===== config.mk =====
export PLATFORM = asap7
export DESIGN_NAME = ospfb_axis_sample_src
export DESIGN_NICKNAME = d
export VERILOG_FILES = /design/src/rtl/alpaca_ospfb_utils_pkg.sv /design/src/rtl/ospfb_lfsr16.sv /design/src/rtl/ospfb_axis_sample_src.sv
export SDC_FILE = /design/constraint.sdc
export NUM_CORES = 1
export LEC_CHECK = 0
export BUFFER_PORTS_ARGS = -buffer_cell BUFx2_ASAP7_75t_R
export CAP_MARGIN = 20
export CORE_MARGIN = 1
export CORE_UTILIZATION = 30
export CORNER = BC
export DETAILED_ROUTE_END_ITERATION = 16
export GPL_TIMING_DRIVEN = 0
export HOLD_SLACK_MARGIN = 6.0
export SLEW_MARGIN = 40
export SYNTH_ARGS = -nofsm -noshare
export SYNTH_HDL_FRONTEND = slang
export SYNTH_SLANG_ARGS = --single-unit

===== constraint.sdc =====
# times in ps, capacitances in fF
create_clock -name clk -period 360 [get_ports clk]
set_input_delay 36 -clock clk [delete_from_list [all_inputs] [get_ports clk]]
set_output_delay 36 -clock clk [all_outputs]
set_load 1 [all_outputs]

===== src/rtl/alpaca_ospfb_utils_pkg.sv =====
// Shared types and constants for the OSPFB test/bring-up blocks.
// Holds the sample-source pattern enum, default sizes and the PRBS LFSR step.
package alpaca_ospfb_utils_pkg;

  typedef enum logic [1:0] {
    RAMP    = 2'd0,
    IMPULSE = 2'd1,
    CONST   = 2'd2,
    PRBS    = 2'd3
  } src_mode_t;

  typedef enum logic {
    S_IDLE = 1'b0,
    S_RUN  = 1'b1
  } src_state_t;

  localparam int          SRC_WIDTH     = 16;
  localparam int          SRC_FFT_LEN   = 64;
  localparam int          SRC_NFRM_WID  = 16;
  localparam logic [15:0] LFSR_SEED_DEF = 16'hACE1;

  // Right-shifting Galois form of x^16+x^14+x^13+x^11+1.
  localparam logic [15:0] LFSR_TAPS = 16'hB400;

  function automatic logic [15:0] lfsr16_next(input logic [15:0] s);
    return s[0] ? ((s >> 1) ^ LFSR_TAPS) : (s >> 1);
  endfunction

endpackage


===== src/rtl/ospfb_lfsr16.sv =====
// 16-bit Galois LFSR with synchronous load; load takes priority over advance.
module ospfb_lfsr16
  import alpaca_ospfb_utils_pkg::*;
#(
  parameter logic [15:0] RST_SEED = LFSR_SEED_DEF
) (
  input  logic        clk,
  input  logic        rstn,
  input  logic        en,
  input  logic        load,
  input  logic [15:0] seed,
  output logic [15:0] state
);

  // NOTE: sequential state uses non-blocking assignments so every register
  // samples pre-edge values regardless of process ordering.
  always_ff @(posedge clk) begin
    if (!rstn)     state <= RST_SEED;
    else if (load) state <= seed;
    else if (en)   state <= lfsr16_next(state);
  end

endmodule


===== src/rtl/ospfb_axis_sample_src.sv =====
// AXI4-Stream framed sample generator (ramp / impulse / constant / PRBS) feeding
// the OSPFB input. All outputs are registered and advance only on acceptance.
module ospfb_axis_sample_src
  import alpaca_ospfb_utils_pkg::*;
#(
  parameter int          WIDTH     = SRC_WIDTH,
  parameter int          FFT_LEN   = SRC_FFT_LEN,
  parameter int          NFRM_WID  = SRC_NFRM_WID,
  parameter logic [15:0] LFSR_SEED = LFSR_SEED_DEF,
  localparam int         IDX_W     = $clog2(FFT_LEN)
) (
  input  logic                clk,
  input  logic                rstn,
  input  logic                start,
  input  logic                stop,
  input  src_mode_t           mode,
  input  logic [WIDTH-1:0]    amp,
  input  logic [IDX_W-1:0]    imp_idx,
  input  logic [NFRM_WID-1:0] nframes,
  output logic [WIDTH-1:0]    m_axis_tdata,
  output logic                m_axis_tvalid,
  output logic                m_axis_tlast,
  input  logic                m_axis_tready,
  output logic                busy,
  output logic                done
);

  localparam logic [IDX_W-1:0] LAST_BEAT = IDX_W'(FFT_LEN - 1);

  src_state_t          state_q, state_d;
  src_mode_t           mode_q, mode_d;
  logic [WIDTH-1:0]    amp_q, amp_d;
  logic [IDX_W-1:0]    imp_idx_q, imp_idx_d;
  logic [NFRM_WID-1:0] nframes_q, nframes_d;
  logic [IDX_W-1:0]    beat_q, beat_d, beat_nxt;
  logic [NFRM_WID-1:0] frame_q, frame_d;
  logic [WIDTH-1:0]    ramp_q, ramp_d, ramp_nxt;
  logic                stop_pend_q, stop_pend_d;
  logic [WIDTH-1:0]    tdata_d;
  logic                tvalid_d, tlast_d, done_d;
  logic                lfsr_en, lfsr_load;
  logic [15:0]         lfsr_state;
  logic                accept, final_frame;

  ospfb_lfsr16 #(.RST_SEED(LFSR_SEED)) u_lfsr (
    .clk   (clk),
    .rstn  (rstn),
    .en    (lfsr_en),
    .load  (lfsr_load),
    .seed  (LFSR_SEED),
    .state (lfsr_state)
  );

  // Sample value for a given beat; the caller supplies next-beat counters so the
  // result can be registered straight into the output stage.
  function automatic logic [WIDTH-1:0] pattern(
    input src_mode_t        m,
    input logic [WIDTH-1:0] a,
    input logic [IDX_W-1:0] ii,
    input logic [IDX_W-1:0] b,
    input logic [WIDTH-1:0] r,
    input logic [15:0]      l
  );
    logic [WIDTH+15:0] ext;
    ext = {{WIDTH{1'b0}}, l};
    case (m)
      RAMP:    return r;
      IMPULSE: return (b == ii) ? a : '0;
      CONST:   return a;
      default: return ext[WIDTH-1:0];
    endcase
  endfunction

  assign accept      = m_axis_tvalid & m_axis_tready;
  assign final_frame = (nframes_q != '0) && (frame_q == nframes_q - NFRM_WID'(1));
  assign beat_nxt    = beat_q + IDX_W'(1);
  assign ramp_nxt    = ramp_q + WIDTH'(1);
  assign busy        = (state_q == S_RUN);

  // NOTE: every variable written here gets a default first, so no path can
  // leave one unassigned and infer a latch.
  always_comb begin
    state_d     = state_q;
    mode_d      = mode_q;
    amp_d       = amp_q;
    imp_idx_d   = imp_idx_q;
    nframes_d   = nframes_q;
    beat_d      = beat_q;
    frame_d     = frame_q;
    ramp_d      = ramp_q;
    stop_pend_d = stop_pend_q;
    tdata_d     = m_axis_tdata;
    tvalid_d    = m_axis_tvalid;
    tlast_d     = m_axis_tlast;
    done_d      = 1'b0;
    lfsr_en     = 1'b0;
    lfsr_load   = 1'b0;

    case (state_q)
      S_IDLE: begin
        if (start) begin
          state_d     = S_RUN;
          mode_d      = mode;
          amp_d       = amp;
          imp_idx_d   = imp_idx;
          nframes_d   = nframes;
          beat_d      = '0;
          frame_d     = '0;
          ramp_d      = '0;
          stop_pend_d = 1'b0;
          lfsr_load   = 1'b1;
          tvalid_d    = 1'b1;
          tlast_d     = 1'b0;
          tdata_d     = pattern(mode, amp, imp_idx, '0, '0, LFSR_SEED);
        end
      end
      default: begin
        if (stop) stop_pend_d = 1'b1;
        if (accept) begin
          lfsr_en = 1'b1;
          if (m_axis_tlast) frame_d = frame_q + NFRM_WID'(1);
          // A stop arriving with the last beat still ends the run there.
          if (m_axis_tlast && (stop_pend_q || stop || final_frame)) begin
            state_d     = S_IDLE;
            tvalid_d    = 1'b0;
            tlast_d     = 1'b0;
            done_d      = 1'b1;
            stop_pend_d = 1'b0;
          end else begin
            beat_d  = beat_nxt;
            ramp_d  = ramp_nxt;
            tlast_d = (beat_nxt == LAST_BEAT);
            tdata_d = pattern(mode_q, amp_q, imp_idx_q, beat_nxt, ramp_nxt,
                              lfsr16_next(lfsr_state));
          end
        end
      end
    endcase
  end

  always_ff @(posedge clk) begin
    if (!rstn) begin
      state_q       <= S_IDLE;
      mode_q        <= RAMP;
      amp_q         <= '0;
      imp_idx_q     <= '0;
      nframes_q     <= '0;
      beat_q        <= '0;
      frame_q       <= '0;
      ramp_q        <= '0;
      stop_pend_q   <= 1'b0;
      m_axis_tdata  <= '0;
      m_axis_tvalid <= 1'b0;
      m_axis_tlast  <= 1'b0;
      done          <= 1'b0;
    end else begin
      state_q       <= state_d;
      mode_q        <= mode_d;
      amp_q         <= amp_d;
      imp_idx_q     <= imp_idx_d;
      nframes_q     <= nframes_d;
      beat_q        <= beat_d;
      frame_q       <= frame_d;
      ramp_q        <= ramp_d;
      stop_pend_q   <= stop_pend_d;
      m_axis_tdata  <= tdata_d;
      m_axis_tvalid <= tvalid_d;
      m_axis_tlast  <= tlast_d;
      done          <= done_d;
    end
  end

endmodule


==> results of run 1 <==
## synth_stat cells, drive strengths merged (11+ instances only)
| cell | number |
|---|---|
| XOR2 | 16 |
| NAND2 | 76 |
| NOR2 | 20 |
| DFFHQN | 115 |
| XNOR2 | 34 |
| OA211 | 62 |
| OA222 | 11 |
| INV | 58 |
| OAI21 | 17 |
| BUF | 54 |
| AND3 | 34 |
| AND4 | 16 |
| OA21 | 23 |
| OR2 | 13 |
| AOI211 | 12 |
| OR3 | 30 |
| OR4 | 13 |
| AO21 | 20 |
| AND2 | 28 |
## repair_timing
| item | CTS | global route |
|---|---|---|
| hold buffers | 54 | 7 |
| gates resized for setup | 0 | 0 |
| hold endpoints to repair | 41 | 7 |
## layout make-up
| class | instances | area share, % |
|---|---|---|
| Buffer | 54 | 3.78 |
| Clock buffer | 28 | 6.02 |
| Clock inverter | 4 | 0.310 |
| Inverter | 58 | 2.25 |
| Multi-Input combinational cell | 475 | 46.6 |
| Sequential cell | 115 | 29.7 |
| Tap cell | 128 | 3.31 |
| Timing Repair Buffer | 125 | 8.07 |
## power breakdown
group,switching [W],internal (W),total [W]
Sequential,0.0000189,0.000511,0.000529
Clock,0.000231,0.000549,0.000780
Combinational,0.000112,0.000115,0.000227
Total,0.000361,0.00118,0.00154
## final timing paths
check        slack, ps                           end  cells past startpoint
min                  9     imp_idx_q[3]$_SDFFE_PN0P_                      3
max                 35  m_axis_tdata[7]$_SDFFE_PN0P_                     10
max reg2reg         35  m_axis_tdata[7]$_SDFFE_PN0P_                     10
min reg2reg         41  m_axis_tdata[8]$_SDFFE_PN0P_                      1
## kinds of logic (layout without fill, tap and decap cells)
logic type	after synthesis	in the layout	share of synthesized area (%)
compound gates	176	176	23.2
simple gates	249	249	24.7
buf+inv	112	269	7.33
flops	115	115	36.1
xor+xnor	50	50	8.65
## sequential cells by signal, summed over array words and instances, names as in the netlist, 2 cells and up
name and count:
beat_q 6, m_axis_tdata 16, frame_q 16, u_lfsr.state 16
mode_q 2, nframes_q 16, amp_q 16, imp_idx_q 6
ramp_q 16
## routing by layer
layer / wire [um] / GRT usage [%] / vias up
M1: - / - / 2783
M2: 999 / 18.1 / 3955
M3: 1120 / 14.4 / 392
M4: 191 / 2.12 / 47
M5: 47 / 1.65 / 0
M6: 0 / 0 / 0
M7: 0 / 0 / -
## worst max-delay path, stage by stage (launching register included)
cell and delay [ps]:
DFFHQNx1 51, AND4x1 29, BUFx6f 18, AND4x1 34, XNOR2x2 28, OA211x2 21, OR4x1 31, OA21x2 30
BUFx4f 23, OA211x2 31, AOI211x1 11
## metrics by stage
stage	cell area [um^2]	worst slack, ps	util, %	hold slack (ps)	total power (W)
after floorplan	92.9	64.0	-	39.0	0.000708
after global placement	101	37.0	33.4	40.5	0.000756
after detailed placement	101	36.3	33.4	40.0	0.000756
after CTS	112	35.9	37.1	6.05	0.00154
after global routing	113	25.8	37.2	6.15	0.00157
final	113	35.1	37.2	9.20	0.00154
==> impl_summary.md, run 1 <==
CTS
The total CTS buffers is 17. The clock slew seen by the registers of the worst setup and hold paths is approximately 11 ps. The clock sink total is between 100 and 150. For the worst-skew pair, the clock arrives at the later sink with an insertion delay of 63 ps.

The H-tree level count is 4. The clock root buffer master is BUFx4. The clock passes through at most 2 buffers. Buffers added to address setup during post-CTS repair amount to 0.

TritonCTS built the clock tree.

Min path
The path type of the worst min-delay path is in -> reg. The worst hold path begins at imp_idx[3].

STA
Measured against its own limit, the worst slew margin works out to about three quarters. The setup-violating endpoint count in the final report is 0. Between clock sinks in the finished design, the worst skew comes to 5.44 ps. Based on the critical path, the design can be clocked at up to 3080 MHz. The transition time at the pin with the least slew margin is 74.4 ps. The count of endpoints failing hold in the final timing report is 0. The smallest clock period supported by the final layout is computed as 325 ps. The count of pins over their slew limit is 0. Setup repair after global routing left no endpoint under its margin. Dividing the final minimum period by the clock period gives 90.3%. After routing, the total negative slack on setup checks comes to 0 ps.

Cells and area
In the layout the commonest cells are BUFx2, DFFHQNx1, NAND2x1, OA211x2, INVx1. The repair_antennas step left the layout with diodes totalling 0. The sequential cells in the finished layout cover a total of approximately 34 um^2. The footprint of the multi-input gates is 52.5 um^2. The area growth from synthesis to layout is 21.5%. The filler cell count in the final layout is 1423. The library cell used most frequently in the layout, excluding fill and tap cells, is BUFx2.

The share of final-layout standard cells stronger than drive strength 1 is 46.6%. The layout net count is around 900. After the flow finishes, the layout carries non-filler instances totaling ~990.

Global routing
The largest net degree at the start of global routing is 17. The wire length of the first global-routing pass is approximately 3600 um. The remaining global-route overflow is 0. The global-route usage over all layers is under 10%. The number of global-route vias before repair was 6558.

Synthesis
The cell count after synthesis came out at 702. The mapped netlist covers 92.9 um^2. The most frequently used flop master after synthesis is DFFHQNx1. After synthesis the netlist holds a flip-flop and latch count of 115. The fraction of registers with async set or reset after synthesis is 0%. The number of nets handed over by synthesis was 747.

For this run, the number of Yosys warnings is 1. The mean cell area of the mapped netlist is 0.132 um^2. The biggest area contributor in the post-synthesis netlist is DFFHQNx1. By area the synthesized netlist is led by DFFHQNx1, OA211x2, NAND2x1.

The synthesized design devotes to its leading area cell type 36.1% of total area. After synthesis, the netlist uses 36 different library cells. The share of synthesized area occupied by flip-flops and latches is a little over a third.

Die
The core region area is 303 um^2. The top-level I/O count is 65. The floorplan step defined a die boundary enclosing between 300 and 400 um^2.

The starting utilization of the core area is 30.6%. The die is 19.6 um wide. The vertical die dimension is 19.6 um. Row generation in the floorplan step produced 64 rows.

Critical path
The class of the most critical setup path is reg -> reg. The startpoint identified for the worst register-to-register timing path is nframes_q[1]$_SDFFE_PN0P_. The critical path capture point type is a flip-flop. The launch point of the worst path is nframes_q[1]$_SDFFE_PN0P_. STA classifies the critical path startpoint as a flip-flop. The arrival time of data at the critical path endpoint is 374 ps. The worst-path maximum fanout is 10. The data required time of the critical path is roughly 410 ps.

Route
The first routing iteration left between 150 and 200 violations. The total iterations of the first detailed-routing run is 4. For this block, the via count after detailed routing is 7177. The average wire per standard cell is 2.39 um.

For this run, design rule violations remaining after detail routing come to 0. The detail route stage leaves a number of antenna-violating nets equal to 0. The routed via count divided by cell count is 7.27. The total wire length is 2360 um.

Place
Routability-driven placement finished with a final weighted congestion of 0.564. In this run, placement finished with an instance count of 894. Port buffering added 64 buffers.

After legalization and detailed placement, the total HPWL measured 1690 um.

Power and ir drop
The standby leakage power is slightly above 70 nW. The maximum resistive drop on vdd is 4.56 mV. The ratio of total power to cell area is 13600 mW/mm^2.

Status
The flow ran to the end, and the final reports show no timing, DRC or antenna violations.

Flow run
Max-cap violations in this run came to 0.
(Power assumes the default switching activity.)
==> run 2, diff against run 1 <==
CORE_UTILIZATION = 46   (was 30)
PLACE_DENSITY = 0.66   (was not set)
TNS_END_PERCENT = 20   (was not set)
clock period = 320 ps   (was 360 ps; I/O delays follow)
==> run 2 against run 1 <==
Total power is 8.5% higher. Die area is 32% lower. Combinational power is 17% higher. Largest power group unchanged. Highest routed layer unchanged.
==> impl_summary.md, run 2 (synthesized netlist as in run 1, its figures left out) <==
Die
The top-level I/O count is 65 (unchanged). The vertical die dimension is 16.2 um (-17%). The core region area is 199 um^2 (-34%). The area of the die is 263 um^2 (-32%).

The number of placement rows is 52 (-19%). The starting utilization of the core area is 46.8% (+16 points). The horizontal die dimension is 16.2 um (-17%).

CTS
The maximum root-to-sink buffer count is 2 (unchanged). The clock latency at the later pin of the worst-skew pair is 63 ps (about the same). The clock slew seen by the registers of the worst setup and hold paths is 11 ps (about the same). The clock sink total is 115 (unchanged). Clock tree synthesis selected as its root buffer the cell BUFx4.

The TritonCTS clock tree is built. The total CTS buffers is 17 (unchanged). The H-tree level count is 4 (unchanged).

Place
The worst slack after detailed placement was 0.354 ps (-35.9 ps). The half-perimeter wire length of the detailed placement result came to 1650 um (-2.6%). The quantity of I/O buffers inserted on ports came to 64 (unchanged).

The placer congestion estimate is 0.586 (+3.9%).

STA
The maximum achievable frequency is 3190 MHz (+3.6%). The setup clock skew after layout came to 5.43 ps (-0.0183 ps). The count of pins over their slew limit came to 0 (unchanged). The share of the clock period used by the worst path was 98.0% (+7.8 points). The count of endpoints failing hold in the final timing report is 0 (unchanged). The relative slew slack is 75.5% (-1.2 points). The transition time at the pin with the least slew margin came to 78.3 ps (+3.83 ps). The setup-violating endpoint count in the final report is 0 (unchanged). The shortest clock period the worst path allows after layout came to 314 ps (-11.2 ps). The worst path setup slack after routing came to 6.25 ps (-28.8 ps). The sum of negative setup slack is 0 ps (unchanged).

Critical path
STA classifies the critical path endpoint as a flip-flop. The data required time of the critical path is 369 ps (-40 ps). The class of the most critical setup path is reg -> reg.

The worst-path maximum fanout came to 10 (unchanged). The critical path goes through AND4x1, BUFx6f, AND4x2, XNOR2x2, OA211x2, OR4x1, OA21x2, BUFx4f, OA211x2, AOI211x1. The count of buffer and inverter cells on the critical path is 2 (unchanged).

On the critical path, the stage with the largest delay is an instance of DFFHQNx1. The cell seen most often among critical-path stages is OA211x2. The arrival time of data at the critical path endpoint is 363 ps (-11 ps). Broken down by cell family, the worst path's largest delay share belongs to compound AO/OA/AOI/OAI gates.

The worst setup path is launched from a flip-flop. The highest cell delay on the worst timing path was 43 ps (-8 ps).

Route
The total wire length is 2260 um (-4.1%). The total iterations of the first detailed-routing run is 4 (unchanged). The first-iteration detailed-routing DRC count came to 171 (-7.6%).

The count of nets left with antenna violations after detail routing is 0 (unchanged). The routed via count divided by cell count is 7.49 (+3.0%). The average wire per standard cell is 2.30 um (-3.7%).

The via count of the routed design is 7359 (+2.5%). The number of design rule violations left after detail routing is 0 (unchanged).

Cells and area
The utilization of the core after routing came to 57.1% (+20 points). Relative to the synthesized area, the layout overhead comes to 22.0%. The filler cell count in the final layout came to 1019 (-28%).

The most common library cell in the layout ignoring fill and taps is BUFx2. The share of final-layout standard cells stronger than drive strength 1 is 48.1% (+1.6 points). The layout net count is 912 (+2.4%). In the layout the commonest cells are BUFx2, DFFHQNx1, NAND2x1, OA211x2, INVx1. The number of antenna cells inserted came to 0 (unchanged).

Power and ir drop
The switching component of the power was 0.000406 W (+12%). The internal power contribution is 0.00126 W (+7.3%). The maximum resistive drop on vdd was 4.76 mV (+4.3%). The share of total power in the clock network came to 48.4% (-2.3 points). The switching portion of total power is 24.3% (+0.84 points).

The standby leakage power came to 73.3 nW (+1.3%). The ratio of total power to cell area is 14700 mW/mm^2 (+8.1%). The combinational power share is 15.9% (+1.1 points). The register share of total power is 35.7% (+1.2 points).

Status
The run finished with clean final reports.

Global routing
The number of global-route vias before repair came to 6981 (+6.5%). The wire length of the first global-routing pass was 3500 um (-1.6%). The remaining global-route overflow was 0 (unchanged).

The largest net degree at the start of global routing is 17 (unchanged). The global-route usage over all layers is 10.5% (+3.1 points).

Min path
The path type of the worst min-delay path is in -> reg.

Flow run
The number of maximum-capacitance constraint violations is 0 (unchanged).
[run 2: cell count changes in the layout (fill, tap and decap cells not counted), moves of 2 or more]
cell	delta
BUFx12	-2
BUFx2	+11
BUFx3	+8
BUFx4f	+2
INVx5	+2
[run 2: path summary, 6_finish.rpt]
kind	start	to	slack [ps]	cells after the start
max	nframes_q[2]$_SDFFE_PN0P_	m_axis_tdata[10]$_SDFFE_PN0P_	6	10
min	nframes[15]	nframes_q[15]$_SDFFE_PN0P_	9	3
max reg2reg	nframes_q[2]$_SDFFE_PN0P_	m_axis_tdata[10]$_SDFFE_PN0P_	6	10
min reg2reg	m_axis_tdata[15]$_SDFFE_PN0P_	m_axis_tdata[15]$_SDFFE_PN0P_	41	1
[run 2: repair_timing]
item                                    4_1_cts  5_1_grt
hold buffers                                 72        1
endpoints found under the setup margin       10       10
endpoints found under the hold margin        49        1
pin swaps                                     1        1
gates resized for setup                       2        1
setup buffers                                 5        4
[run 2: cell type report]
type,instances,area (um^2),area share [%]
Timing Repair Buffer,146,10.8,9.56
Clock inverter,5,0.481,0.425
Multi-Input combinational cell,475,52.6,46.4
Clock buffer,26,6.05,5.34
Buffer,54,4.27,3.77
Inverter,58,2.54,2.24
Sequential cell,115,33.5,29.6
Tap cell,104,3.03,2.68
[run 2: stage by stage]
stage,hold WS [ps],instances,power [W],instance area (um^2)
finish,8.91,983,0.00167,113
global route,6.12,983,0.00170,113
CTS,6.34,978,0.00167,113
detailed placement,40.2,870,0.000848,101
global placement,40.3,870,0.000846,101
floorplan,37.1,702,0.000796,92.9
[run 2: power groups by stage]
stage / clock network, W / logic (W) / registers, W
2_1_floorplan: 0 / 0.000188 / 0.000608
5_1_grt: 0.000828 / 0.000276 / 0.000596
6_report: 0.000807 / 0.000266 / 0.000595
4_1_cts: 0.000811 / 0.000261 / 0.000595
3_3_place_gp: 0 / 0.000235 / 0.000611
3_5_place_dp: 0 / 0.000237 / 0.000611
[run 2: routing by layer]
layer  up-vias  global-route usage (%)  wire (um)
M2        3999                    23.6        835
M6           0                       0          0
M7           -                       0          0
M1        2824                       -          -
M5           0                    2.13         42
M4          54                    2.73        225
M3         482                    22.3       1160
[run 2: tightest hold or removal path, delay by kind of cell]
kind	cells	cell delay, ps
buf+inv	1	10
simple gates	1	15
compound gates	1	23
==> run 3, diff against run 2 <==
BUFFER_PORTS_ARGS = -buffer_cell BUFx4_ASAP7_75t_R   (was -buffer_cell BUFx2_ASAP7_75t_R)
==> run 3 against run 2 <==
Register-to-register slack worse by 2 ps. Sequential cell count stayed put. Utilization hardly changed. Via count is 2.5% lower. Worst setup slack worse by 1.5 ps. Non-clock buffer count is 11 lower. Critical path depth stayed put. Clock power is 18% lower. Total power is 8.2% lower. Global-route usage is 0.18 points lower. Critical endpoint is now m_axis_tdata[0]$_SDFFE_PN0P_.
==> impl_summary.md, run 3 (synthesized netlist as in run 1, its figures left out) <==
Status
The flow ran to the end, and the final reports show no timing, DRC or antenna violations.

Power and ir drop
The total power of the final layout is 0.00153 W (-8.2%). The ratio of total power to cell area was 13500 mW/mm^2 (-8.2%). The switching portion of total power came to 28.7% (+4.3 points). The share of total power in the clock network is 43.3% (-5.1 points). The switching component of the power is 0.000438 W (+8.0%). The standby leakage power is 73.3 nW (about the same). The maximum resistive drop on vdd is 4.62 mV (-2.8%). The internal power contribution is 0.00109 W (-13%). The combinational power share is 17.9% (+2.0 points). The register share of total power is 38.9% (+3.2 points).

Die
The number of placement rows is 52 (unchanged). The starting utilization of the core area is 46.8% (unchanged). The area of the die is 263 um^2 (unchanged). The core region area is 199 um^2 (unchanged). The horizontal die dimension is 16.2 um (unchanged).

The vertical die dimension was 16.2 um (unchanged). The top-level I/O count is 65 (unchanged).

Route
The M3 wirelength from detailed routing was 1120 um (-2.7%). The total iterations of the first detailed-routing run is 4 (unchanged). The average wire per standard cell is 2.31 um (+0.36%). The number of design rule violations left after detail routing came to 0 (unchanged).

The via count of the routed design is 7176 (-2.5%). The count of nets left with antenna violations after detail routing is 0 (unchanged). The sum of routed wire segments on M2 is 844 um (+1.1%). The routed length on M4 is 212 um (-5.8%).

The routed via count divided by cell count was 7.38 (-1.5%). The total wire length is 2240 um (-0.66%). The first-iteration detailed-routing DRC count is 144 (-16%).

Place
The cell count after placement is 870 (unchanged). The placed standard-cell area came to 102 um^2 (+1.9%). The placer congestion estimate was 0.595 (+1.5%). The worst slack after detailed placement is -0.161 ps (-0.515 ps). The half-perimeter wire length of the detailed placement result is 1620 um (-1.5%).

The quantity of I/O buffers inserted on ports is 64 (unchanged).

Cells and area
The most common library cell in the layout ignoring fill and taps is DFFHQNx1. The number of antenna cells inserted came to 0 (unchanged). The final instance count without filler cells was 973 (-1.0%). The share of final-layout standard cells stronger than drive strength 1 was 47.5% (-0.60 points).

The area growth from synthesis to layout came to 22.0% (about the same). The layout net count is 901 (-1.2%). The final instance area is 113 um^2 (about the same). The filler cell count in the final layout is 1003 (-1.6%). The library cells used most frequently in the layout, excluding fill and tap cells, are DFFHQNx1, BUFx2, NAND2x1, BUFx4, OA211x2.

Critical path
The worst reg2reg path endpoint is m_axis_tdata[0]$_SDFFE_PN0P_. The length in cells of the worst reg-to-reg path is 10 (unchanged). STA classifies the critical path startpoint as a flip-flop. The arrival time of data at the critical path endpoint was 366 ps (+3 ps). The worst-path maximum fanout was 10 (unchanged).

For this design, the slowest cell found on the critical path is DFFHQNx2. Walking the worst path, the cells encountered are AND4x1, BUFx6f, AND4x2, XNOR2x2, OA211x2, OR4x1, OA21x2, BUFx6f, OA211x2, AOI211x1. The highest cell delay on the worst timing path is 48 ps (+4 ps). The worst register-to-register path begins at nframes_q[1]$_SDFFE_PN0P_. The register-to-register setup slack was 5 ps (-2 ps). The data required time of the critical path is 370 ps (about the same). The critical path is of the reg -> reg type. The worst setup path is captured at a flip-flop.

Min path
The tightest min-delay check is of the in -> reg type. The count of cells along the worst hold path came to 3 (unchanged). The startpoint of the most critical hold path is imp_idx[5]. For hold timing, the worst endpoint is imp_idx_q[5]$_SDFFE_PN0P_.

Global routing
The remaining global-route overflow was 0 (unchanged). The wire length of the first global-routing pass was 3440 um (-1.7%). The number of global-route vias before repair is 6647 (-4.8%). The global-route usage over all layers is 10.3% (-0.18 points). The largest net degree at the start of global routing was 17 (unchanged).

STA
The minimum hold slack was 8.86 ps (-0.0482 ps). The maximum achievable frequency is 3170 MHz (-0.49%). The worst path setup slack after routing came to 4.72 ps (-1.54 ps). The count of endpoints failing hold in the final timing report was 0 (unchanged). The shortest clock period the worst path allows after layout was 315 ps (+1.54 ps).

The share of the clock period used by the worst path is 98.5% (+0.48 points). The setup clock skew after layout is 5.18 ps (-0.243 ps). The relative slew slack is 74.4% (-1.1 points).

The count of pins over their slew limit is 0 (unchanged). The setup-violating endpoint count in the final report is 0 (unchanged). The transition time at the pin with the least slew margin came to 81.9 ps (+3.63 ps).

CTS
The maximum root-to-sink buffer count is 2 (unchanged). The H-tree level count came to 4 (unchanged). The clock latency at the later pin of the worst-skew pair is 64 ps (about the same). Clock tree synthesis selected as its root buffer the cell BUFx4.

The total CTS buffers is 17 (unchanged). The clock slew seen by the registers of the worst setup and hold paths came to 13 ps (about the same). The clock sink total came to 115 (unchanged). TritonCTS built the clock tree.

Flow run
The number of maximum-capacitance constraint violations is 0 (unchanged).
==> run 3: cell types whose count changed in the layout (fill, tap and decap cells not counted), sizes merged <==
cell | previous run | this run
INV | 63 | 71
CKINVDC | 0 | 1
BUF | 226 | 207
==> run 3: routing by layer <==
layer	vias to the layer above	part of all wire, %	global-route usage (%)
M7	-	0	0
M6	0	0	0
M5	0	2.8	2.71
M4	52	9.4	2.91
M3	422	50	21.3
M2	3900	38	23.2
M1	2802	-	-
==> run 3: stage by stage <==
| stage | util [%] | setup TNS [ps] |
|---|---|---|
| 2_1_floorplan | - | 0 |
| 3_3_place_gp | 51.6 | 0 |
| 3_5_place_dp | 51.6 | -0.161 |
| 4_1_cts | 56.4 | 0 |
| 5_1_grt | 57.0 | -0.457 |
| 6_report | 57.0 | 0 |
==> run 3: repair_timing <==
action / CTS / global route
resized for setup: 2 / 2
setup buffers: 2 / 8
hold buffers: 53 / 8
cloned: 0 / 0
pin swaps: 1 / 2
endpoints found under the setup margin: 10 / 10
hold endpoints to repair: 44 / 8
==> run 3: worst max-delay path, delay by kind of cell (launching register included) <==
family	cells	cell delay, ps
AOI/OAI and AO/OA	4	93
xor gates and xnor gates	1	26
buffers and inverters	2	38
DFF	1	48
and+or+nand+nor	3	92
==> run 3: layout make-up <==
class	instances	area, um^2	share of cell area, %
Multi-Input combinational cell	475	52.6	46.4
Sequential cell	115	33.5	29.6
Timing Repair Buffer	135	11.9	10.5
Buffer	54	4.30	3.80
Clock buffer	18	3.81	3.36
Tap cell	104	3.03	2.68
Inverter	58	2.54	2.24
Clock inverter	14	1.66	1.47
==> run 3: power groups by stage <==
stage	Clock [W]	Combinational (W)	Sequential, W
floorplan	0	0.000188	0.000608
global placement	0	0.000247	0.000611
detailed placement	0	0.000249	0.000611
CTS	0.000666	0.000265	0.000595
global route	0.000684	0.000284	0.000596
finish	0.000662	0.000274	0.000595
==> run 3: how the worst max path moves through the flow <==
stage | from | end | slack (ps)
after detailed placement | nframes_q[1]$_SDFFE_PN0P_ | ramp_q[15]$_SDFFE_PN0P_ | -0.2
final | nframes_q[1]$_SDFFE_PN0P_ | m_axis_tdata[0]$_SDFFE_PN0P_ | 5
after floorplan | nframes_q[1]$_SDFFE_PN0P_ | m_axis_tdata[10]$_SDFFE_PN0P_ | 24
after CTS | nframes_q[1]$_SDFFE_PN0P_ | m_axis_tdata[15]$_SDFFE_PN0P_ | 1
after global placement | nframes_q[1]$_SDFFE_PN0P_ | m_axis_tdata[15]$_SDFFE_PN0P_ | 2
after global routing | nframes_q[1]$_SDFFE_PN0P_ | m_axis_tdata[15]$_SDFFE_PN0P_ | -0.5
